The PDK used here is ASAP7 with modified .lib files: the timing, capacitance and power values were changed, while the .lef, .gds and wire RC files are unchanged. All results below are for the modified .lib, and differ from what the original PDK gives.

<file path="src/rtl/raycast_pkg.sv">
// Shared widths, limits and scheduler state encoding for the raycaster column pipeline.
package raycast_pkg;

  localparam int NUM_COLS    = 160;
  localparam int COL_W       = 8;
  localparam int HEIGHT_W    = 7;
  localparam int POS_W       = 13;
  localparam int ANG_W       = 10;
  localparam int TIMEOUT_CYC = 255;

  typedef logic [2:0] sched_state_t;

  localparam sched_state_t ST_IDLE    = 3'd0;
  localparam sched_state_t ST_LATCH   = 3'd1;
  localparam sched_state_t ST_START   = 3'd2;
  localparam sched_state_t ST_WAIT    = 3'd3;
  localparam sched_state_t ST_CAPTURE = 3'd4;
  localparam sched_state_t ST_OFFER   = 3'd5;
  localparam sched_state_t ST_DONE    = 3'd6;

  localparam logic [COL_W-1:0] LAST_COL = COL_W'(NUM_COLS - 1);

endpackage

</file>
<file path="src/rtl/slice_calc_watchdog.sv">
// Saturating cycle counter bounding how long the scheduler waits for end_calc.
module slice_calc_watchdog
  import raycast_pkg::*;
#(
  parameter int LIMIT = TIMEOUT_CYC,
  parameter int CNT_W = $clog2(LIMIT + 1)
) (
  input  logic clock,
  input  logic reset,
  input  logic clear,
  input  logic enable,
  output logic expired
);

  logic [CNT_W-1:0] count;

  // NOTE: sequential state uses non-blocking assignments so every flop samples pre-edge values.
  always_ff @(posedge clock or posedge reset) begin
    if (reset) begin
      count <= '0;
    end else if (clear) begin
      count <= '0;
    end else if (enable && !expired) begin
      count <= count + 1'b1;
    end
  end

  assign expired = (count == CNT_W'(LIMIT));

endmodule

</file>
<file path="src/rtl/slice_column_scheduler.sv">
// Walks find_slice_height across every screen column of a frame and hands each
// {column, height} to the column drawer over a valid/ready handshake.
module slice_column_scheduler
  import raycast_pkg::*;
(
  input  logic                       clock,
  input  logic                       reset,
  input  logic                       frame_start,
  input  logic signed [POS_W-1:0]    playerX,
  input  logic signed [POS_W-1:0]    playerY,
  input  logic signed [ANG_W-1:0]    angle_X,
  input  logic signed [ANG_W-1:0]    angle_Y,
  output logic signed [POS_W-1:0]    calc_playerX,
  output logic signed [POS_W-1:0]    calc_playerY,
  output logic signed [ANG_W-1:0]    calc_angle_X,
  output logic signed [ANG_W-1:0]    calc_angle_Y,
  output logic [COL_W-1:0]           column_count,
  output logic                       begin_calc,
  input  logic                       end_calc,
  input  logic [HEIGHT_W-1:0]        slice_size,
  output logic                       slice_valid,
  input  logic                       slice_ready,
  output logic [COL_W-1:0]           slice_column,
  output logic [HEIGHT_W-1:0]        slice_height,
  output logic                       frame_busy,
  output logic                       frame_done,
  output logic                       frame_overrun,
  output logic                       calc_timeout
);

  sched_state_t state, next_state;
  logic         wd_clear, wd_enable, wd_expired;

  slice_calc_watchdog #(.LIMIT(TIMEOUT_CYC)) u_watchdog (
    .clock   (clock),
    .reset   (reset),
    .clear   (wd_clear),
    .enable  (wd_enable),
    .expired (wd_expired)
  );

  always_ff @(posedge clock or posedge reset) begin
    if (reset) state <= ST_IDLE;
    else       state <= next_state;
  end

  // NOTE: next_state is defaulted before the case so no path leaves it unassigned (no latch).
  always_comb begin
    next_state = state;
    case (state)
      ST_IDLE:    if (frame_start) next_state = ST_LATCH;
      ST_LATCH:   next_state = ST_START;
      ST_START:   next_state = ST_WAIT;
      ST_WAIT: begin
        // A completion in the same cycle as expiry still delivers the real height.
        if (end_calc)        next_state = ST_CAPTURE;
        else if (wd_expired) next_state = ST_OFFER;
      end
      ST_CAPTURE: next_state = ST_OFFER;
      ST_OFFER: begin
        if (slice_ready) next_state = (column_count == LAST_COL) ? ST_DONE : ST_START;
      end
      ST_DONE:    next_state = ST_IDLE;
      default:    next_state = ST_IDLE;
    endcase
  end

  always_comb begin
    begin_calc    = (state == ST_START);
    slice_valid   = (state == ST_OFFER);
    frame_done    = (state == ST_DONE);
    frame_busy    = (state != ST_IDLE);
    frame_overrun = frame_start && (state != ST_IDLE);
    wd_clear      = (state == ST_START);
    wd_enable     = (state == ST_WAIT);
  end

  // slice_size is only valid the cycle after end_calc, hence the CAPTURE state.
  always_ff @(posedge clock or posedge reset) begin
    if (reset) begin
      calc_playerX <= '0;
      calc_playerY <= '0;
      calc_angle_X <= '0;
      calc_angle_Y <= '0;
      column_count <= '0;
      slice_height <= '0;
      calc_timeout <= 1'b0;
    end else begin
      if (state == ST_IDLE && frame_start) begin
        calc_playerX <= playerX;
        calc_playerY <= playerY;
        calc_angle_X <= angle_X;
        calc_angle_Y <= angle_Y;
        column_count <= '0;
        calc_timeout <= 1'b0;
      end
      if (state == ST_WAIT && !end_calc && wd_expired) begin
        slice_height <= '0;
        calc_timeout <= 1'b1;
      end
      if (state == ST_CAPTURE) slice_height <= slice_size;
      if (state == ST_OFFER && slice_ready && column_count != LAST_COL) begin
        column_count <= column_count + 1'b1;
      end
    end
  end

  assign slice_column = column_count;

endmodule
</file>
<file path="config.mk">
export PLATFORM = asap7
export DESIGN_NAME = slice_column_scheduler
export DESIGN_NICKNAME = d
export VERILOG_FILES = /design/src/rtl/raycast_pkg.sv /design/src/rtl/slice_calc_watchdog.sv /design/src/rtl/slice_column_scheduler.sv
export SDC_FILE = /design/constraint.sdc
export NUM_CORES = 1
export LEC_CHECK = 0
export ABC_CLOCK_PERIOD_IN_PS = 346
export BUFFER_PORTS_ARGS = -buffer_cell BUFx3_ASAP7_75t_R
export CORE_AREA = 2 2 14.6 14.8
export CORNER = TC
export CTS_CLUSTER_DIAMETER = 20
export DETAILED_ROUTE_END_ITERATION = 7
export DIE_AREA = 0 0 16.6 16.8
export GPL_ROUTABILITY_DRIVEN = 0
export SYNTH_ARGS = -nofsm -noshare
export SYNTH_HDL_FRONTEND = slang
export SYNTH_HIERARCHICAL = 1
export SYNTH_MINIMUM_KEEP_SIZE = 0
export SYNTH_SLANG_ARGS = --single-unit
export TC_NLDM_LIB_FILES = /design/modified/asap7sc7p5t_AO_RVT_TT_nldm_211120.lib /design/modified/asap7sc7p5t_INVBUF_RVT_TT_nldm_220122.lib /design/modified/asap7sc7p5t_OA_RVT_TT_nldm_211120.lib /design/modified/asap7sc7p5t_SIMPLE_RVT_TT_nldm_211120.lib /design/modified/asap7sc7p5t_SEQ_RVT_TT_nldm_220123.lib
</file>
<file path="constraint.sdc">
# times in ps, capacitances in fF
create_clock -name clock -period 346 [get_ports clock]
set_input_delay 103.8 -clock clock [delete_from_list [all_inputs] [get_ports clock]]
set_output_delay 103.8 -clock clock [all_outputs]
set_load 0.5 [all_outputs]
</file>
<file path="asap7_excerpts/config.mk">
# Some lines of asap7/config.mk
# A value set with ?= is a default, which the design's own settings replace.
export DONT_USE_CELLS          = *x1p*_ASAP7* *xp*_ASAP7*
export DONT_USE_CELLS          += SDF* ICG*
export MIN_ROUTING_LAYER       ?= M2
export MIN_CLK_ROUTING_LAYER   ?= M4
export MAX_ROUTING_LAYER       ?= M7
</file>
<file path="asap7_excerpts/tech.lef">
# Some lines of asap7/lef/asap7_tech_1x_201209.lef
LAYER M1
  TYPE ROUTING ;
  DIRECTION VERTICAL ;
  PITCH 0.036 ;
  WIDTH 0.018 ;
END M1
LAYER M2
  TYPE ROUTING ;
  DIRECTION HORIZONTAL ;
  WIDTH 0.018 ;
  PITCH 0.045 0.036 ;
END M2
LAYER M3
  TYPE ROUTING ;
  DIRECTION VERTICAL ;
  PITCH 0.036 ;
  WIDTH 0.018 ;
END M3
LAYER M4
  TYPE ROUTING ;
  DIRECTION HORIZONTAL ;
  PITCH 0.048 ;
  WIDTH 0.024 ;
END M4
LAYER M5
  TYPE ROUTING ;
  DIRECTION VERTICAL ;
  PITCH 0.048 ;
  WIDTH 0.024 ;
END M5
LAYER M6
  TYPE ROUTING ;
  DIRECTION HORIZONTAL ;
  PITCH 0.064 ;
  WIDTH 0.032 ;
END M6
LAYER M7
  TYPE ROUTING ;
  DIRECTION VERTICAL ;
  PITCH 0.064 ;
  WIDTH 0.032 ;
  TYPE ROUTING ;
  DIRECTION VERTICAL ;
END M7
# Some lines of asap7/lef/asap7sc7p5t_28_R_1x_220121a.lef
SITE asap7sc7p5t
  CLASS CORE ;
  SIZE 0.054 BY 0.270 ;
END asap7sc7p5t
</file>
<file path="asap7_excerpts/setRC.tcl">
# Some lines of asap7/setRC.tcl
# Resistance in kohm and capacitance in fF, per um of wire. Final timing uses extracted values instead.
set_layer_rc -layer M2 -resistance 4.62311E-02 -capacitance 1.84542E-01
set_layer_rc -layer M3 -resistance 3.63251E-02 -capacitance 1.53955E-01
set_layer_rc -layer M4 -resistance 2.03083E-02 -capacitance 1.89434E-01
set_layer_rc -layer M5 -resistance 1.93005E-02 -capacitance 1.71593E-01
set_layer_rc -layer M6 -resistance 1.18619E-02 -capacitance 1.76146E-01
set_layer_rc -layer M7 -resistance 1.25311E-02 -capacitance 1.47030E-01
set_wire_rc -signal -resistance 3.23151E-02 -capacitance 1.73323E-01
set_wire_rc -clock -resistance 5.13971E-02 -capacitance 1.44549E-01
</file>
<file path="asap7_excerpts/modified/cells.lib">
/* Modified .lib (not the original ASAP7 values) */
/* An excerpt, not the whole library; the values are the modified ones that the flow read. Cells:
   for some kinds of gate, the type with the most total area after synthesis of the first run. Some
   cells of the worst setup path after synthesis of the first run are included. Some of that path's
   arcs have their delay table, with only the index points near the path's slews and loads. The
   other tables are samples, cut to their first index points. Units and nominal conditions, the same
   in each file, are given once. Everything else is left out. */
/* /design/modified/asap7sc7p5t_AO_RVT_TT_nldm_211120.lib (modified) */
library (asap7sc7p5t_AO_RVT_TT_nldm_211120) {
  delay_model : table_lookup;
  capacitive_load_unit (1,ff);
  leakage_power_unit : "1pW";
  time_unit : "1ps";
  voltage_unit : "1V";
  nom_voltage : 0.7;
  lu_table_template (delay_template_7x7_x1) {
    variable_1 : input_net_transition;
    variable_2 : total_output_net_capacitance;
  }
  cell (AOI211x1_ASAP7_75t_R) {
    area : 0.17496;
    leakage_power () {
      value : 90.7676;
    }
    pin (Y) {
      direction : output;
      function : "(!A1 * !B * !C) + (!A2 * !B * !C)";
      timing () {
        related_pin : "A1";
        timing_sense : negative_unate;
        timing_type : combinational;
        cell_rise (delay_template_7x7_x1) {
          index_1 ("5, 10, 20");
          index_2 ("0.72, 1.44");
          values ( \
            "11.1595, 14.6844", \
            "12.254, 15.7884", \
            "14.0745, 17.6518" \
          );
        }
      }
    }
    pin (A1) {
      direction : input;
      capacitance : 0.772071;
      rise_capacitance : 0.764559;
      fall_capacitance : 0.772071;
    }
    pin (A2) {
      direction : input;
      capacitance : 0.850755;
      rise_capacitance : 0.835918;
      fall_capacitance : 0.850755;
    }
    pin (B) {
      direction : input;
      capacitance : 0.827832;
      rise_capacitance : 0.814945;
      fall_capacitance : 0.827832;
    }
    pin (C) {
      direction : input;
      capacitance : 0.906339;
      rise_capacitance : 0.906339;
      fall_capacitance : 0.905699;
    }
  }
}
/* /design/modified/asap7sc7p5t_INVBUF_RVT_TT_nldm_220122.lib (modified) */
library (asap7sc7p5t_INVBUF_RVT_TT_nldm_211120) {
  lu_table_template (delay_template_7x7_x1) {
    variable_1 : input_net_transition;
    variable_2 : total_output_net_capacitance;
  }
  power_lut_template (power_template_7x7_x1) {
    variable_1 : input_transition_time;
    variable_2 : total_output_net_capacitance;
  }
  cell (BUFx2_ASAP7_75t_R) {
    area : 0.0729;
    leakage_power () {
      value : 79.1271;
    }
    pin (Y) {
      direction : output;
      function : "A";
      timing () {
        related_pin : "A";
        timing_sense : positive_unate;
        timing_type : combinational;
        cell_rise (delay_template_7x7_x1) {
          index_1 ("5, 10, 20");
          index_2 ("2.88, 5.76, 11.52");
          values ( \
            "18.4452, 23.8874, 34.3061", \
            "20.001, 25.5428, 35.8996", \
            "22.9635, 28.3816, 38.7359" \
          );
        }
      }
      internal_power () {
        related_pin : "A";
        rise_power (power_template_7x7_x1) {
          index_1 ("5, 10, 20");
          index_2 ("1.44, 2.88");
          values ( \
            "0.1008, 0.10562", \
            "0.0986858, 0.103106", \
            "0.0942854, 0.0971071" \
          );
        }
      }
    }
    pin (A) {
      direction : input;
      capacitance : 0.373995;
      rise_capacitance : 0.373995;
      fall_capacitance : 0.373961;
    }
  }
  cell (BUFx4f_ASAP7_75t_R) {
    area : 0.11664;
    pin (Y) {
      direction : output;
      function : "A";
      timing () {
        related_pin : "A";
        timing_sense : positive_unate;
        timing_type : combinational;
        cell_fall (delay_template_7x7_x1) {
          index_1 ("10, 20");
          index_2 ("2.88, 5.76, 11.52, 23.04");
          values ( \
            "17.4314, 20.0692, 24.7677, 33.49", \
            "20.6469, 23.3467, 28.0336, 36.7136" \
          );
        }
      }
    }
    pin (A) {
      direction : input;
      capacitance : 0.702933;
      rise_capacitance : 0.702933;
      fall_capacitance : 0.702625;
    }
  }
  cell (INVx1_ASAP7_75t_R) {
    area : 0.04374;
    leakage_power () {
      value : 34.2764;
    }
    pin (Y) {
      direction : output;
      function : "!A";
      timing () {
        related_pin : "A";
        timing_sense : negative_unate;
        timing_type : combinational;
        cell_rise (delay_template_7x7_x1) {
          index_1 ("5, 10");
          index_2 ("0.72, 1.44, 2.88");
          values ( \
            "4.97315, 7.0857, 11.2144", \
            "6.26354, 8.36345, 12.4653" \
          );
        }
      }
    }
    pin (A) {
      direction : input;
      capacitance : 0.557935;
      rise_capacitance : 0.557935;
      fall_capacitance : 0.557682;
    }
  }
}
/* /design/modified/asap7sc7p5t_OA_RVT_TT_nldm_211120.lib (modified) */
library (asap7sc7p5t_OA_RVT_TT_nldm_211120) {
  lu_table_template (delay_template_7x7_x1) {
    variable_1 : input_net_transition;
    variable_2 : total_output_net_capacitance;
  }
  power_lut_template (power_template_7x7_x1) {
    variable_1 : input_transition_time;
    variable_2 : total_output_net_capacitance;
  }
  cell (OA21x2_ASAP7_75t_R) {
    area : 0.10206;
    leakage_power () {
      value : 179.6;
    }
    pin (Y) {
      direction : output;
      function : "(A1 * B) + (A2 * B)";
      timing () {
        related_pin : "A1";
        timing_sense : positive_unate;
        timing_type : combinational;
        cell_rise (delay_template_7x7_x1) {
          index_1 ("5, 10");
          index_2 ("1.44, 2.88, 5.76");
          values ( \
            "15.5658, 18.2874, 23.0111", \
            "16.6882, 19.4079, 24.1258" \
          );
        }
      }
      internal_power () {
        related_pin : "B";
        when : "(!A1 * A2)";
        rise_power (power_template_7x7_x1) {
          index_1 ("5, 10, 20");
          index_2 ("1.44, 2.88");
          values ( \
            "0.142455, 0.149339", \
            "0.139418, 0.146094", \
            "0.135986, 0.139076" \
          );
        }
      }
    }
    pin (A1) {
      direction : input;
      capacitance : 0.42156;
      rise_capacitance : 0.41583;
      fall_capacitance : 0.42156;
    }
    pin (A2) {
      direction : input;
      capacitance : 0.444517;
      rise_capacitance : 0.443782;
      fall_capacitance : 0.444517;
    }
    pin (B) {
      direction : input;
      capacitance : 0.435217;
      rise_capacitance : 0.435217;
      fall_capacitance : 0.429484;
    }
  }
}
/* /design/modified/asap7sc7p5t_SIMPLE_RVT_TT_nldm_211120.lib (modified) */
library (asap7sc7p5t_SIMPLE_RVT_TT_nldm_211120) {
  lu_table_template (delay_template_7x7_x1) {
    variable_1 : input_net_transition;
    variable_2 : total_output_net_capacitance;
  }
  cell (AND2x2_ASAP7_75t_R) {
    area : 0.08748;
    pin (Y) {
      direction : output;
      function : "(A * B)";
      timing () {
        related_pin : "B";
        timing_sense : positive_unate;
        timing_type : combinational;
        cell_rise (delay_template_7x7_x1) {
          index_1 ("10, 20, 40, 80");
          index_2 ("1.44, 2.88");
          values ( \
            "12.6252, 14.7884", \
            "14.4541, 16.6013", \
            "17.5114, 19.7111", \
            "21.5552, 23.7789" \
          );
        }
      }
    }
    pin (A) {
      direction : input;
      capacitance : 0.439827;
      rise_capacitance : 0.439827;
      fall_capacitance : 0.427794;
    }
    pin (B) {
      direction : input;
      capacitance : 0.478953;
      rise_capacitance : 0.478683;
      fall_capacitance : 0.478953;
    }
  }
  cell (AND3x1_ASAP7_75t_R) {
    area : 0.08748;
    leakage_power () {
      value : 79.6004;
    }
    pin (Y) {
      direction : output;
      function : "(A * B * C)";
    }
    pin (A) {
      direction : input;
      capacitance : 0.536677;
      rise_capacitance : 0.536083;
      fall_capacitance : 0.536677;
    }
    pin (B) {
      direction : input;
      capacitance : 0.503244;
      rise_capacitance : 0.503244;
      fall_capacitance : 0.492402;
    }
    pin (C) {
      direction : input;
      capacitance : 0.502584;
      rise_capacitance : 0.502584;
      fall_capacitance : 0.490742;
    }
  }
  cell (NAND3x2_ASAP7_75t_R) {
    area : 0.2916;
    leakage_power () {
      value : 140.383;
    }
    pin (Y) {
      direction : output;
      function : "(!A) + (!B) + (!C)";
      timing () {
        related_pin : "C";
        timing_sense : negative_unate;
        timing_type : combinational;
        cell_rise (delay_template_7x7_x1) {
          index_1 ("10, 20");
          index_2 ("1.44, 2.88, 5.76");
          values ( \
            "8.44719, 10.073, 13.2296", \
            "10.341, 11.8959, 15.0614" \
          );
        }
      }
    }
    pin (A) {
      direction : input;
      capacitance : 2.43233;
      rise_capacitance : 2.42479;
      fall_capacitance : 2.43233;
    }
    pin (B) {
      direction : input;
      capacitance : 2.37762;
      rise_capacitance : 2.37762;
      fall_capacitance : 2.28396;
    }
    pin (C) {
      direction : input;
      capacitance : 2.1939;
      rise_capacitance : 2.1939;
      fall_capacitance : 2.0863;
    }
  }
  cell (NOR2x1_ASAP7_75t_R) {
    area : 0.08748;
    leakage_power () {
      value : 68.1121;
    }
    pin (Y) {
      direction : output;
      function : "(!A * !B)";
      timing () {
        related_pin : "A";
        timing_sense : negative_unate;
        timing_type : combinational;
        cell_rise (delay_template_7x7_x1) {
          index_1 ("5, 10, 20");
          index_2 ("0.72, 1.44, 2.88");
          values ( \
            "6.93212, 9.02769, 13.156", \
            "8.05518, 10.1673, 14.3171", \
            "9.83828, 12.1885, 16.3605" \
          );
        }
      }
    }
    pin (A) {
      direction : input;
      capacitance : 0.811102;
      rise_capacitance : 0.780632;
      fall_capacitance : 0.811102;
    }
    pin (B) {
      direction : input;
      capacitance : 0.823916;
      rise_capacitance : 0.823916;
      fall_capacitance : 0.821915;
    }
  }
  cell (OR3x1_ASAP7_75t_R) {
    area : 0.08748;
    leakage_power () {
      value : 54.3326;
    }
    pin (Y) {
      direction : output;
      function : "(A) + (B) + (C)";
      timing () {
        related_pin : "A";
        timing_sense : positive_unate;
        timing_type : combinational;
        cell_rise (delay_template_7x7_x1) {
          index_1 ("5, 10, 20");
          index_2 ("0.72, 1.44, 2.88");
          values ( \
            "8.51501, 10.4736, 14.1956", \
            "9.58746, 11.5423, 15.2703", \
            "11.4275, 13.3871, 17.1191" \
          );
        }
      }
    }
    pin (A) {
      direction : input;
      capacitance : 0.573764;
      rise_capacitance : 0.573764;
      fall_capacitance : 0.57173;
    }
    pin (B) {
      direction : input;
      capacitance : 0.53647;
      rise_capacitance : 0.525491;
      fall_capacitance : 0.53647;
    }
    pin (C) {
      direction : input;
      capacitance : 0.536748;
      rise_capacitance : 0.524744;
      fall_capacitance : 0.536748;
    }
  }
  cell (TIEHIx1_ASAP7_75t_R) {
    area : 0.04374;
    leakage_power () {
      value : 0.920675;
    }
    pin (H) {
      direction : output;
      function : "1";
    }
  }
}
/* /design/modified/asap7sc7p5t_SEQ_RVT_TT_nldm_220123.lib (modified) */
library (asap7sc7p5t_SEQ_RVT_TT_nldm_220123) {
  lu_table_template (delay_template_7x7) {
    variable_1 : input_net_transition;
    variable_2 : total_output_net_capacitance;
  }
  power_lut_template (passive_power_template_7x1) {
    variable_1 : input_transition_time;
  }
  cell (DFFASRHQNx1_ASAP7_75t_R) {
    area : 0.37908;
    leakage_power () {
      value : 227.958;
    }
    pin (QN) {
      direction : output;
      function : "IQN";
      timing () {
        related_pin : "CLK";
        timing_sense : non_unate;
        timing_type : rising_edge;
        cell_fall (delay_template_7x7) {
          index_1 ("5, 10");
          index_2 ("0.72, 1.44, 2.88");
          values ( \
            "49.1773, 54.645, 63.1831", \
            "50.7861, 56.2664, 64.8087" \
          );
        }
      }
    }
    pin (CLK) {
      direction : input;
      capacitance : 0.342545;
      rise_capacitance : 0.342545;
      fall_capacitance : 0.341211;
      internal_power () {
        when : "(!D * !RESETN * !SETN * !QN)";
        rise_power (passive_power_template_7x1) {
          index_1 ("5, 10, 20");
          values ( \
            "0.176229, 0.174311, 0.17109" \
          );
        }
      }
    }
    pin (D) {
      direction : input;
      capacitance : 0.415642;
      rise_capacitance : 0.415642;
      fall_capacitance : 0.413479;
    }
    pin (RESETN) {
      direction : input;
      capacitance : 0.547445;
      rise_capacitance : 0.547445;
      fall_capacitance : 0.54562;
    }
    pin (SETN) {
      direction : input;
      capacitance : 0.798793;
      rise_capacitance : 0.797158;
      fall_capacitance : 0.798793;
    }
    ff (IQN,IQNN) {
      clear : "!SETN";
      clocked_on : "CLK";
      next_state : "!D";
      preset : "!RESETN";
    }
  }
}
</file>
The following results are with the modified .lib, not the original.
### Yosys cells after proc, flatten, opt, wreduce, memory -nomap -nowiden

Cells that the tools add are included.

| storage, ports and cells | value |
|---|---|
| logic and storage cells | 53 |
| bits in registers | 73 |

| cells by class | value |
|---|---|
| $add $sub $neg | 2 |
| reductions and logical operators | 16 |
| muxes and demuxes | 14 |
| eq/ne operators | 12 |

Operators by type and width:

| kind | number |
|---|---|
| $mux 8 | 4 |
| $pmux 3 s6 | 1 |
| $add 8x1->8 const B | 2 |
| $eq 8x8->1 const B | 2 |
| $mux 3 | 5 |
| $mux 7 | 2 |
| $eq 3x3->1 const B | 3 |
| $ne 8x8->1 const B | 1 |
| $reduce_bool 2->1 | 4 |
| $logic_and 1x1->1 | 7 |
| $eq 3x2->1 const B | 2 |
| $eq 3x1->1 const B | 1 |
| $logic_not 3->1 | 1 |
| $ne 3x3->1 const B | 1 |
| $reduce_and 3->1 | 1 |
| $reduce_bool 3->1 | 1 |
| $logic_not 1->1 | 2 |
| $mux 1 | 2 |
| $ne 2x1->1 const B | 1 |
| $ne 2x2->1 const B | 1 |

### Logic depth before layout (Yosys ltp)

Gate-level depths: netlist of the first run.

| logic depth | value |
|---|---|
| word-level depth | 5 |
| depth in mapped cells | 9 |

### By module

The synthesis of the first run kept the hierarchy.

By module, submodules not included:

| module | instances | sequential area each (um^2) | cells each | area an instance (um^2) |
|---|---|---|---|---|
| slice_column_scheduler | 1 | 24.640 | 377 | 50.111 |
| slice_calc_watchdog | 1 | 3.033 | 50 | 7.319 |

### Least setup slack after synthesis of the first run

No wires, ideal clock.

| timing path | value |
|---|---|
| path type | register to output |
| from | register state[0] |
| to | output frame_overrun |
| data arrival time | 120.5 ps |
| required time | 242.2 ps |
| stages on the path, launching flop included | 5 |
| buffers on the path | 2 |
| setup slack | 121.7 ps |
| path through | DFFASRHQNx1 -> BUFx4f -> NAND3x2 -> BUFx2 -> AND2x2 |

| on the way | value |
|---|---|
| cells in the longest elaborated chain, start to end | 2 |

RTL lines:

| item | line | RTL |
|---|---|---|
| start, declared | slice_column_scheduler.sv:31 | `sched_state_t state, next_state;` |
| start signal, assigned | slice_column_scheduler.sv:44 | `else state <= next_state;` |
| $reduce_bool 3->1 | n/a |  |
| named net frame_busy | slice_column_scheduler.sv:25 | `output logic frame_busy,` |
| $logic_and 1x1->1 | slice_column_scheduler.sv:73 | `frame_overrun = frame_start && (state != ST_IDLE);` |
| end, declared | slice_column_scheduler.sv:27 | `output logic frame_overrun,` |

The timed path passes the listed nets, and every way through them passes these cells.

### Final worst setup path of the first run

| timing path | value |
|---|---|
| from | register state[1] |
| to | output begin_calc |

| on the way | value |
|---|---|
| cells in the longest elaborated chain, start to end | 1 |

RTL lines:

| item | line | RTL |
|---|---|---|
| $eq 3x2->1 | slice_column_scheduler.sv:69 | `begin_calc = (state == ST_START);` |
| end, declared | slice_column_scheduler.sv:18 | `output logic begin_calc,` |

Every way passes these cells.

### Cells and area after synthesis of the first run, for the excerpt's cell types

Cells by type:

| cell | number | area of all instances (um^2) |
|---|---|---|
| DFFASRHQNx1 | 73 | 27.673 |
| BUFx2 | 75 | 5.468 |
| OA21x2 | 52 | 5.307 |
| OR3x1 | 52 | 4.549 |
| INVx1 | 77 | 3.368 |
| AOI211x1 | 6 | 1.050 |
| AND3x1 | 8 | 0.700 |
| NOR2x1 | 7 | 0.612 |
| AND2x2 | 6 | 0.525 |
| BUFx4f | 3 | 0.350 |
| NAND3x2 | 1 | 0.292 |
| TIEHIx1 | 2 | 0.087 |
| other types (24) | 65 | 7.450 |
| total | 427 | 57.431 |

### Slew, load and delay along the worst setup path after synthesis of the first run

No wires, ideal clock.

| launch | value |
|---|---|
| path type | register to output |
| launch clock arrival | 0.0 ps |

Arc by arc:

| cell | pins | transitions | slew at the input (ps) | output load (fF) | cell delay (ps) |
|---|---|---|---|---|---|
| DFFASRHQNx1 | CLK to QN | rise to fall | 0.0 | 0.70 | 47.4 |
| BUFx4f | A to Y | fall to fall | 19.8 | 6.15 | 23.6 |
| NAND3x2 | C to Y | fall to rise | 13.5 | 2.69 | 10.5 |
| BUFx2 | A to Y | rise to rise | 13.2 | 5.18 | 25.3 |
| AND2x2 | B to Y | rise to rise | 23.8 | 0.50 | 13.6 |

| end of the path | value |
|---|---|
| data arrival time | 120.5 ps |
| required time | 242.2 ps |
| setup slack | 121.7 ps |

The following results are with the modified .lib, not the original.
==> results.txt, run 1 <==
The run gives 0.363 as the sequential fraction of design power. The tools report the count of standard-cell rows as 46. At the pin with the least slew margin, the transition time is 119 ps. Based on the critical path, the design can be clocked at up to 3120 MHz. Global-route usage over all layers: 0.0598. Cell accounting for the most synthesized area: DFFASRHQNx1_ASAP7_75t_R. The total net switching power was 331 uW; the slack of the worst reg-to-reg path was 75 ps. The tools report the number of clock buffers inserted by TritonCTS as 9. At the worst endpoint, the required time is 242 ps. The average vias per placed instance works out to 6.34.

For this run, the post-layout net count is 619. For the M2 wire length, the log shows 533 um. Diode insertion count for antenna repair: 0. The routed design uses 179 um of M4 wire.

The critical path is of the reg -> out type. The floorplan step defined a die boundary enclosing 279 um^2. The floorplan step set the die height to 16.8 um. The worst hold margin was 48.2 ps; the endpoint arrival time on the critical path was 217 ps. The clock reaches the later pin of the worst-skew pair after 53 ps. The clock passes through at most 2 buffers. Entering global routing, the biggest net connects 66 pins. The wire length per cell after detailed routing was 2.09 um. After synthesis the netlist holds a flip-flop and latch count of 73. The final period demand of the worst path is 320 ps.

The number of placed instances, taps included, is 642. The fraction of final layout cells sized beyond drive strength 1 works out to 0.403. The logs give 156 um^2 for the placeable core region and 825 uW for the final total power. The flow ran to the end, and the final reports show no timing, DRC or antenna violations. The sequential share of the synthesized area came out at 0.482.

After detailed routing, the total wire length is 1380 um. In the synthesized netlist the dominant register cell turns out to be DFFASRHQNx1_ASAP7_75t_R. The share of total power in the clock network was 0.132.

The first global-routing pass estimated 2120 um of wire. In this run the count of I/O pins placed on the die edge is 133. The detail route stage leaves a number of antenna-violating nets equal to 0. Clock tree synthesis found a total of 73 sinks.

The floorplan step set the die width to 16.6 um. Non-filler instance count after layout: 658. The most frequent cell after synthesis was INVx1_ASAP7_75t_R. Before antenna repair, the detailed router went through 4 iterations. The area of the mapped netlist is 57.4 um^2, and the clock-pin slew of the registers on the worst-case setup and hold paths is 19 ps. The count of endpoints failing setup in the final report was 0. In this run the power density over the cells is 11700 nW/um^2. For the overall via count from detail_route, the log shows 4172. The M3 routed wirelength was 570 um. The detailed router finished its first iteration with 82 violations. Detailed placement ended at an HPWL of 1040 um.

After synthesis, the cell types taking the most area are DFFASRHQNx1_ASAP7_75t_R, BUFx2_ASAP7_75t_R, OA21x2_ASAP7_75t_R, OR3x1_ASAP7_75t_R, INVx1_ASAP7_75t_R. TritonCTS built the clock tree. Compared with the post-synthesis result, the final layout area differs by 22.5%.

The top-area cell type share of the netlist area is 0.482. The sort of element at the end of the critical path is an output port. By count the netlist is led by INVx1_ASAP7_75t_R, BUFx2_ASAP7_75t_R, DFFASRHQNx1_ASAP7_75t_R.

The utilization of the core after routing is 0.452, and the internal power contribution is 494 uW. Setup repair after global routing left no endpoint under its margin. The startpoint type of the worst setup path is a register.

Across the routed clock network, the largest skew measured is 2.94 ps. The number of I/O port buffers works out to 132. The H-tree was split into 3 levels. Adding up every negative setup slack in the final design gives 0 ps. The root buffer cell chosen for the clock tree is BUFx4_ASAP7_75t_R. The logs give 3782 for the via count of the first global-routing pass and 0 for the quantity of hold-fixing buffers added after cts. The tool flagged a number of max-cap violations equal to 0. The logs give 0.369 for the effective utilization at floorplan and 0 for the total overflow reported by the global router.

The share of power burned in combinational logic was 0.505; the number of instances in the synthesized netlist was 427. For this run, the number of Yosys warnings is 33. For the worst slew margin relative to its limit, the log shows 0.629.

Final count of hold timing violations: 0. In this run, distinct cell masters in the synthesized netlist total 36. The tools report the number of buffers inserted to repair setup after CTS as 0.

The min-delay analysis places its worst path in the category reg -> reg. The number of gates resized after CTS was 0. After detailed routing, the number of remaining DRC violations is 0. For the peak supply drop, the log shows 2.65 mV.

Summed over all cells, the static leakage comes to 37.8 nW. The post-synthesis async set-or-reset flop share works out to 1.00. The switching part of the total power was 0.401; the final clock period utilization by the worst path was 0.926. The maximum fanout encountered on the critical timing path was 8; the final-report max-slew violation count was 0. Averaged over all synthesized cells, the footprint is 0.134 um^2.
==> through the flow <==
step	worst slack, ps	cell area (um^2)
after floorplan	122	60.5
after global placement	83.3	68.9
after detailed placement	79.5	68.9
after CTS	23.8	70.3
after global routing	12.8	70.3
final	25.6	70.3
==> kinds of logic after synthesis <==
kind of cell	after synthesis	share of synthesized area
simple gates	101	0.168
flops	73	0.482
buf+inv	165	0.177
other cells	2	0.00152
compound gates	86	0.172
==> area by class of cell <==
class                      count  area [um^2]
clock buffer                  11         1.11
multi-input combinational    187         19.5
tie                           73         3.19
inverter                      80         3.54
clock inverter                 5        0.350
timing repair buffer         137         12.3
sequential                    73         27.7
fill                         815         85.2
tap                           92         2.68
==> path summary, 6_finish.rpt <==
path	startpoint	endpoint	cells past startpoint
hold / removal	calc_timeout$_DFFE_PP0P_	calc_timeout$_DFFE_PP0P_	1
hold reg to reg	calc_timeout$_DFFE_PP0P_	calc_timeout$_DFFE_PP0P_	1
max in group asynchronous	reset	state[1]$_DFFE_PP0P_	3
min in group asynchronous	reset	u_watchdog/count[4]$_DFFE_PP0P_	2
setup reg to reg	state[0]$_DFFE_PP0P_	column_count[7]$_DFFE_PP0P_	5
setup / recovery	state[1]$_DFFE_PP0P_	begin_calc	3
==> flip-flops by register name (all words and copies together) (netlist names) <==
name,cells
slice_height,7
calc_angle_X,10
u_watchdog/count,8
column_count,8
calc_playerY,13
calc_playerX,13
calc_timeout,1
calc_angle_Y,10
state,3
==> power groups by stage <==
stage          Sequential, mW  Clock, mW  Combinational, mW
4_1_cts                 0.301      0.111              0.425
3_5_place_dp            0.305          0              0.421
3_3_place_gp            0.303          0              0.417
6_report                0.300      0.109              0.416
5_1_grt                 0.306      0.121              0.450
2_1_floorplan           0.285          0              0.361
==> critical path: stages (launching register included) <==
cell and delay, ps:
DFFASRHQNx1_ASAP7_75t_R 84, INVx2_ASAP7_75t_R 22, AND3x1_ASAP7_75t_R 33, BUFx3_ASAP7_75t_R 23
==> per-layer routing <==
| layer | share of wire | vias up | GRT usage |
|---|---|---|---|
| M5 | 0.067 | 4 | 0.0282 |
| M6 | 0 | 0 | 0 |
| M2 | 0.39 | 2240 | 0.137 |
| M7 | 0 | - | 0 |
| M4 | 0.13 | 82 | 0.0307 |
| M3 | 0.41 | 310 | 0.101 |
| M1 | - | 1536 | - |
==> layout by cell type (no fill, tap or decap), types with 2 or more instances in the layout <==
| cell type | n |
|---|---|
| AND2x2_ASAP7_75t_R | 6 |
| AND3x1_ASAP7_75t_R | 8 |
| AND3x2_ASAP7_75t_R | 2 |
| AND4x1_ASAP7_75t_R | 5 |
| AND5x1_ASAP7_75t_R | 4 |
| AO21x1_ASAP7_75t_R | 7 |
| AO221x1_ASAP7_75t_R | 3 |
| AO22x1_ASAP7_75t_R | 7 |
| AOI211x1_ASAP7_75t_R | 6 |
| AOI21x1_ASAP7_75t_R | 2 |
| BUFx3_ASAP7_75t_R | 132 |
| BUFx4_ASAP7_75t_R | 9 |
| BUFx6f_ASAP7_75t_R | 5 |
| DFFASRHQNx1_ASAP7_75t_R | 73 |
| INVx1_ASAP7_75t_R | 77 |
| INVx2_ASAP7_75t_R | 5 |
| INVx3_ASAP7_75t_R | 2 |
| NAND2x1_ASAP7_75t_R | 2 |
| NOR2x1_ASAP7_75t_R | 7 |
| OA211x2_ASAP7_75t_R | 3 |
| OA21x2_ASAP7_75t_R | 52 |
| OAI21x1_ASAP7_75t_R | 2 |
| OR2x2_ASAP7_75t_R | 2 |
| OR3x1_ASAP7_75t_R | 52 |
| OR4x1_ASAP7_75t_R | 4 |
| OR5x1_ASAP7_75t_R | 4 |
| TIEHIx1_ASAP7_75t_R | 73 |
Note: power is estimated with default switching activity, not from simulation.
==> run 2: changes to the inputs <==
--- a/config.mk
+++ b/config.mk
@@ -7,15 +7,13 @@
 export LEC_CHECK = 0
 export ABC_CLOCK_PERIOD_IN_PS = 346
 export BUFFER_PORTS_ARGS = -buffer_cell BUFx3_ASAP7_75t_R
-export CORE_AREA = 2 2 14.6 14.8
+export CORE_AREA = 2 2 14.5 14.7
 export CORNER = TC
 export CTS_CLUSTER_DIAMETER = 20
 export DETAILED_ROUTE_END_ITERATION = 7
-export DIE_AREA = 0 0 16.6 16.8
+export DIE_AREA = 0 0 16.5 16.7
 export GPL_ROUTABILITY_DRIVEN = 0
 export SYNTH_ARGS = -nofsm -noshare
 export SYNTH_HDL_FRONTEND = slang
-export SYNTH_HIERARCHICAL = 1
-export SYNTH_MINIMUM_KEEP_SIZE = 0
 export SYNTH_SLANG_ARGS = --single-unit
 export TC_NLDM_LIB_FILES = /design/modified/asap7sc7p5t_AO_RVT_TT_nldm_211120.lib /design/modified/asap7sc7p5t_INVBUF_RVT_TT_nldm_220122.lib /design/modified/asap7sc7p5t_OA_RVT_TT_nldm_211120.lib /design/modified/asap7sc7p5t_SIMPLE_RVT_TT_nldm_211120.lib /design/modified/asap7sc7p5t_SEQ_RVT_TT_nldm_220123.lib
The following results are with the modified .lib, not the original.
==> run 2 against run 1 <==
Compared with the run above:
- worst setup slack better by 6.0 ps
- area after synthesis down 2.3%
- non-clock buffer count unchanged
- clock-buffer cell count up 1
- synthesized cell count down 0.94%
- critical path type unchanged
- worst hold slack better by 9.3 ps
- maximum frequency up 1.9%
- register-to-register slack better by 21 ps
- critical path depth unchanged
- critical endpoint is now slice_valid
- global-route usage down 0.086 points
- die area down 1.2%
==> results.txt, run 2 <==
Synthesized flop and latch total: 73 (unchanged). For the overall via count from detail_route, the log shows 4040 (-3.2%). Setup repair after global routing left no endpoint under its margin. The tools report the critical path data required time as 242 ps (about the same). The sort of element at the end of the critical path was an output port. The tools report the post-route worst setup slack as 31.6 ps (+5.95 ps). The final count of hold timing violations came out at 0 (unchanged).

For the die footprint, the log shows 276 um^2 (-1.2%). The highest routed metal layer is M5. The tools report the first-pass GRT wire length as 2050 um (-3.2%).

The average vias per placed instance works out to 6.17 (-2.7%). The global-route usage over all layers was 0.0590 (-0.000863). The worst slew margin relative to its limit was 0.611 (-0.0180); the count of unique library cells instantiated by Yosys was 29 (-19%). The run gives 496 um (-6.9%) as the M2 wire length. Relative to the synthesized area, the layout overhead comes to 23.2%. The die span in x came out at 16.5 um (-0.60%). Worst min-delay path class: reg -> reg. The upper clock frequency limit is 3180 MHz (+1.9%). TritonCTS built the clock tree. The number of buffers inserted to repair setup after CTS was 0 (unchanged); the worst setup slack before clock tree synthesis was 86.2 ps (+6.67 ps). STA classifies the critical path startpoint as a register. The leakage power summed over all cells is 37.7 nW (-0.14%), and the clock-pin slew of the registers on the worst-case setup and hold paths is 18 ps (about the same). For the placed instance count, the log shows 639 (-0.47%).

The tools report the effective utilization at floorplan as 0.364 (-0.00539). The quantity of hold-fixing buffers added after cts was 0 (unchanged). The worst hold margin was 57.5 ps (+9.35 ps); the total overflow reported by the global router was 0 (unchanged). For the number of instances in the synthesized netlist, the log shows 423 (-0.94%).

Yosys instantiated no cell more often than INVx1_ASAP7_75t_R. The non-filler instance count after layout is 655 (-0.46%), and the final total power is 898 uW (+8.8%). Slack of the worst reg-to-reg path: 97 ps (+21 ps).

The commonest cells after synthesis are INVx1_ASAP7_75t_R, BUFx2_ASAP7_75t_R, DFFASRHQNx1_ASAP7_75t_R. The remaining antenna violation count after routing was 0 (unchanged). The number of DRC markers in iteration 0 is 125 (+52%). The ratio of total power to cell area works out to 13000 nW/um^2 (+11%). The fraction of final layout cells sized beyond drive strength 1 came out at 0.394 (-0.00851). The count of maximum capacitance violations came out at 0 (unchanged).

The count of standard-cell rows came out at 46 (unchanged). The endpoint arrival time on the critical path is 211 ps (-6 ps), and the M3 routed wirelength is 606 um (+6.3%). The transition time at the pin with the least slew margin was 125 ps (+5.76 ps). The logs give 3 (unchanged) for the depth of the CTS H-tree and 154 um^2 (-0.86%) for the placeable core region.

Maximum fanout encountered on the critical timing path: 11 (+3). Synthesized area per cell: 0.133 um^2 (-1.4%). The final clock period utilization by the worst path was 0.909 (-0.0172); the area of the mapped netlist was 56.1 um^2 (-2.3%). For the accumulated negative setup slack, the log shows 0 ps (unchanged).

Among all flip-flop cells after synthesis, the most frequent one is DFFASRHQNx1_ASAP7_75t_R. The peak supply drop came out at 2.28 mV (-14%). The wire length on M4 came out at 165 um (-7.8%). The diode insertion count for antenna repair was 0 (unchanged). The post-synthesis async set-or-reset flop share is 1.00 (unchanged).

The run gives 2 (unchanged) as the number of buffers between clock root and the deepest sink. The pin count of the biggest net entering global routing is 74 (+12%), and the half-perimeter wire length of the detailed placement result is 1030 um (-0.69%). For the number of clock sinks, the log shows 73 (unchanged).

The clock skew after layout was 3.07 ps (+0.129 ps). Cell area after placement: 67.7 um^2 (-1.7%). The number of I/O port buffers was 132 (unchanged). For the number of resized instances in the post-cts repair step, the log shows 0 (unchanged). The tools report the final wirelength as 1370 um (-0.80%). The classification of the worst setup path is reg -> out.

The wire length per cell after detailed routing is 2.08 um (-0.35%), and the total number of yosys warnings is 1 (-97%). Top-area cell type share of the netlist area: 0.493 (+0.0114). The number of detailed-route iterations in the first pass was 4 (unchanged). The tools report the utilization of the core after routing as 0.448 (-0.00420). The height of the die was 16.7 um (-0.60%); the via count of the first global-routing pass was 3712 (-1.9%). The clock latency at the later pin of the worst-skew pair was 53 ps (about the same).

Leading cell type in the layout, fill and taps excluded: BUFx3_ASAP7_75t_R. By area the synthesized netlist is led by DFFASRHQNx1_ASAP7_75t_R, BUFx2_ASAP7_75t_R, OA21x2_ASAP7_75t_R, AO21x1_ASAP7_75t_R, INVx1_ASAP7_75t_R. The final period demand of the worst path was 314 ps (-5.95 ps); the count of endpoints failing setup in the final report was 0 (unchanged).

The final cell area excluding filler cells came out at 69.1 um^2 (-1.8%). The largest total area in the synthesized netlist belongs to DFFASRHQNx1_ASAP7_75t_R. Leaving out fill and tap cells, the most frequent cells in the layout are BUFx3_ASAP7_75t_R, INVx1_ASAP7_75t_R, DFFASRHQNx1_ASAP7_75t_R, TIEHIx1_ASAP7_75t_R, AO21x1_ASAP7_75t_R. The count of nets after finishing is 616 (-0.48%).

The flow ran to the end, and the final reports show no timing, DRC or antenna violations. The number of clock buffers inserted by TritonCTS is 9 (unchanged). For the post-route DRC violation count, the log shows 0 (unchanged). The largest registers in the layout are calc_playerX (13), calc_playerY (13). For the I/O pin count, the log shows 133 (unchanged).

The CTS root buffer was BUFx4_ASAP7_75t_R. Sequential share of the synthesized area: 0.493 (+0.0114). Final-report max-slew violation count: 0 (unchanged).
==> run 2: power breakdown <==
group	switching, mW	internal (mW)	leakage [nW]	total [mW]
logic	0.241	0.253	26.8	0.494
clock network	0.0687	0.0337	0.879	0.102
registers	0.0457	0.256	10.1	0.301
==> run 2: worst paths after layout <==
| kind | start | endpoint | cells past startpoint |
|---|---|---|---|
| worst max-delay path | state[0]$_DFFE_PP0P_ | slice_valid | 3 |
| worst min-delay path | slice_height[0]$_DFFE_PP0P_ | slice_height[0]$_DFFE_PP0P_ | 2 |
| worst max register to register | state[0]$_DFFE_PP0P_ | calc_playerX[10]$_DFFE_PP0P_ | 5 |
| worst min register to register | slice_height[0]$_DFFE_PP0P_ | slice_height[0]$_DFFE_PP0P_ | 2 |
| max in group asynchronous | reset | calc_angle_Y[4]$_DFFE_PP0P_ | 3 |
| min in group asynchronous | reset | slice_height[1]$_DFFE_PP0P_ | 3 |
==> run 2: layout make-up <==
cell class,count,area [um^2]
tie,73,3.19
multi-input combinational,188,18.6
clock buffer,12,1.14
sequential,73,27.7
timing repair buffer,137,12.3
inverter,76,3.32
fill,848,85.2
tap,92,2.68
clock inverter,4,0.233
==> run 2: layer usage <==
layer	vias to the layer above	global-route usage
M7	-	0
M2	2177	0.127
M5	0	0.0299
M1	1515	-
M3	268	0.105
M6	0	0
M4	80	0.0296
==> run 2: worst max-delay path, cell delays in order, from the launching register on <==
cell                     delay, ps
DFFASRHQNx1_ASAP7_75t_R         83
INVx1_ASAP7_75t_R               39
AND3x1_ASAP7_75t_R              20
BUFx3_ASAP7_75t_R               14
==> run 2: cells by family (layout without fill, tap and decap cells) <==
| kind of cell | Yosys count | in the layout | share of synthesized area |
|---|---|---|---|
| compound gates | 137 | 137 | 0.248 |
| other cells | 1 | 73 | 0.000780 |
| flops | 73 | 73 | 0.493 |
| simple gates | 51 | 51 | 0.0834 |
| buf+inv | 161 | 229 | 0.175 |
==> run 3: changes to the inputs <==
--- a/config.mk
+++ b/config.mk
@@ -7,11 +7,11 @@
 export LEC_CHECK = 0
 export ABC_CLOCK_PERIOD_IN_PS = 346
 export BUFFER_PORTS_ARGS = -buffer_cell BUFx3_ASAP7_75t_R
-export CORE_AREA = 2 2 14.5 14.7
+export CORE_AREA = 2 2 11.5 18.6
 export CORNER = TC
 export CTS_CLUSTER_DIAMETER = 20
 export DETAILED_ROUTE_END_ITERATION = 7
-export DIE_AREA = 0 0 16.5 16.7
+export DIE_AREA = 0 0 13.5 20.6
 export GPL_ROUTABILITY_DRIVEN = 0
 export SYNTH_ARGS = -nofsm -noshare
 export SYNTH_HDL_FRONTEND = slang
The following results are with the modified .lib, not the original.
==> run 3 against run 2 <==
Compared with the run above:
- clock power up 33%
- die area up 0.93%
- clock skew up 0.22 ps
- wire length up 4.2%
- critical path type unchanged
- register-to-register slack better by 4 ps
==> results.txt, run 3 (synthesis gave the netlist of run 2 again) <==
For the internal power contribution, the log shows 571 uW (+5.3%). Leading cell type in the layout, fill and taps excluded: BUFx3_ASAP7_75t_R. The die footprint is 278 um^2 (+0.93%), and the number of cells on the worst reg-to-reg path is 5 (unchanged). The number of buffers inserted to repair setup after CTS was 0 (unchanged). Average vias per placed instance: 5.90 (-4.4%).

Endpoint of the worst setup timing path: begin_calc. The remaining antenna violation count after routing is 0 (unchanged). The run gives 0 (unchanged) as the quantity of hold-fixing buffers added after cts.

The run gives 0 ps (unchanged) as the accumulated negative setup slack. The final-report max-slew violation count came out at 0 (unchanged). The number of resized instances in the post-cts repair step came out at 0 (unchanged).

The endpoint identified for the worst register-to-register timing path is column_count[7]$_DFFE_PP0P_. The run gives 66 (-47%) as the number of DRC markers in iteration 0. The share of total power in the clock network was 0.145 (+0.031).

The maximum fanout encountered on the critical timing path came out at 11 (unchanged). The ratio of total power to cell area works out to 13200 nW/um^2 (+1.6%). The flow ran to the end, and the final reports show no timing, DRC or antenna violations.

The overall via count from detail_route is 4022 (-0.45%), and the number of clock buffers inserted by TritonCTS is 9 (unchanged). The via count of the first global-routing pass is 3940 (+6.1%), and the sequential fraction of design power is 0.325 (-0.011). The placeable core region was 152 um^2 (-1.3%); the number of buffers between clock root and the deepest sink was 2 (unchanged). The launch instance of the worst register-to-register path is state[0]$_DFFE_PP0P_. For the worst hold margin, the log shows 57.3 ps (-0.191 ps). The run gives 73 (unchanged) as the number of clock sinks. In the final layout, the registers with the most flip-flops are calc_playerX (13), calc_playerY (13). For the count of nets after finishing, the log shows 616 (unchanged). The endpoint arrival time on the critical path was 211 ps (about the same); the final clock period utilization by the worst path was 0.911 (+0.00201). The first-pass GRT wire length is 2170 um (+5.8%), and the area added between synthesis and finish is 25.8%. The utilization of the core after routing is 0.464 (+0.0158).

Peak supply drop: 3.90 mV (+71%). The clock skew after layout is 3.29 ps (+0.221 ps). Tracing the worst setup path back leads to its startpoint at state[1]$_DFFE_PP0P_. The switching part of the total power was 0.387 (-0.00842).

The worst setup path is launched from a register. The tools report the count of standard-cell rows as 60 (+30%). The M3 routed wirelength was 717 um (+18%). For the critical path data required time, the log shows 242 ps (about the same). The final total power was 932 uW (+3.8%). The final period demand of the worst path is 315 ps (+0.694 ps), and the final count of hold timing violations is 0 (unchanged). Setup repair after global routing left no endpoint under its margin. The run gives 52 ps (about the same) as the clock latency at the later pin of the worst-skew pair. Die span in x: 13.5 um (-18%). The total overflow reported by the global router was 0 (unchanged). M2 wire length: 452 um (-8.9%). The tools report the upper clock frequency limit as 3170 MHz (-0.22%). TritonCTS built the clock tree. For the post-route DRC violation count, the log shows 0 (unchanged). The placed instance count was 667 (+4.4%); the clock-pin slew of the registers on the worst-case setup and hold paths was 19 ps (about the same).

The tools report the I/O pin count as 133 (unchanged). The depth of the CTS H-tree is 3 (unchanged). In this run the clock root is driven by a BUFx4_ASAP7_75t_R. The slack of the worst reg-to-reg path came out at 100 ps (+4 ps). The count of maximum capacitance violations came out at 0 (unchanged).

STA classifies the critical path endpoint as an output port. The count of endpoints failing setup in the final report was 0 (unchanged). The transition time at the pin with the least slew margin works out to 117 ps (-7.28 ps). The total net switching power was 361 uW (+1.6%); the wire length on M4 was 134 um (-19%). The logs give 3 (-1) for the number of detailed-route iterations in the first pass and 0 (unchanged) for the diode insertion count for antenna repair. The wire length per cell after detailed routing works out to 2.09 um (+0.12%).

The tools report the effective utilization at floorplan as 0.369 (+0.00488). The logs give 1420 um (+4.2%) for the final wirelength and 682 (+4.1%) for the non-filler instance count after layout. The logs give 74 (unchanged) for the pin count of the biggest net entering global routing and 38.5 nW (+1.9%) for the leakage power summed over all cells.

The worst slew margin relative to its limit came out at 0.634 (+0.0227). The fraction of final layout cells sized beyond drive strength 1 was 0.393 (-0.00108). The global-route usage over all layers is 0.0620 (+0.00301), and the number of I/O port buffers is 132 (unchanged). The run gives 1110 um (+7.5%) as the half-perimeter wire length of the detailed placement result. The height of the die is 20.6 um (+23%), and the share of power burned in combinational logic is 0.529 (-0.021). Leaving out fill and tap cells, the most frequent cells in the layout are BUFx3_ASAP7_75t_R, INVx1_ASAP7_75t_R, DFFASRHQNx1_ASAP7_75t_R, TIEHIx1_ASAP7_75t_R, AO21x1_ASAP7_75t_R. The worst setup path is of the reg -> out kind.

Worst min-delay path class: reg -> reg.
==> run 3: cell types whose count changed in the layout (fill, tap and decap cells not counted), sizes merged <==
cell  change
BUF       -1
==> run 3: final cells by class <==
cell class	instances	area, um^2
fill	823	81.6
tap	120	3.50
multi-input combinational	188	18.6
sequential	73	27.7
tie	73	3.19
clock inverter	4	0.248
timing repair buffer	137	12.3
clock buffer	11	1.79
inverter	76	3.32
==> run 3: power by group through the flow <==
stage / Sequential (mW) / Combinational, mW / Clock, mW
6_report: 0.303 / 0.493 / 0.136
5_1_grt: 0.308 / 0.532 / 0.146
4_1_cts: 0.303 / 0.505 / 0.139
3_5_place_dp: 0.308 / 0.503 / 0
3_3_place_gp: 0.305 / 0.497 / 0
2_1_floorplan: 0.289 / 0.429 / 0
==> run 3: metrics by stage <==
step / setup slack, ps / area, um^2
6_report: 30.9 / 70.6
5_1_grt: 22.6 / 70.6
4_1_cts: 31.0 / 70.6
3_5_place_dp: 91.1 / 68.5
3_3_place_gp: 93.8 / 68.5
2_1_floorplan: 61.1 / 59.3
==> run 3: worst min-delay path by stage <==
stage                                          from                         endpoint  slack, ps  depth (start not counted)
finish              u_watchdog.count[6]$_DFFE_PP0P_  u_watchdog.count[6]$_DFFE_PP0P_         57                          1
global route                             playerY[6]      calc_playerY[6]$_DFFE_PP0P_         60                          2
CTS                 u_watchdog.count[5]$_DFFE_PP0P_  u_watchdog.count[5]$_DFFE_PP0P_         57                          1
detailed placement  u_watchdog.count[6]$_DFFE_PP0P_  u_watchdog.count[6]$_DFFE_PP0P_         57                          1
global placement    u_watchdog.count[6]$_DFFE_PP0P_  u_watchdog.count[6]$_DFFE_PP0P_         56                          1
floorplan           u_watchdog.count[5]$_DFFE_PP0P_  u_watchdog.count[5]$_DFFE_PP0P_         54                          1
==> run 3: metal layers <==
metal	part of all wire	vias to the layer above	GRT usage
M2	0.32	2156	0.114
M4	0.094	99	0.0271
M7	0	-	0
M5	0.084	2	0.0348
M3	0.50	251	0.128
M6	0	0	0
M1	-	1514	-
==> run 3: critical path, stage by stage (launching register included) <==
cell and delay [ps]:
DFFASRHQNx1_ASAP7_75t_R 77, INVx1_ASAP7_75t_R 39, NAND2x1_ASAP7_75t_R 11, INVx1_ASAP7_75t_R 13, BUFx3_ASAP7_75t_R 18
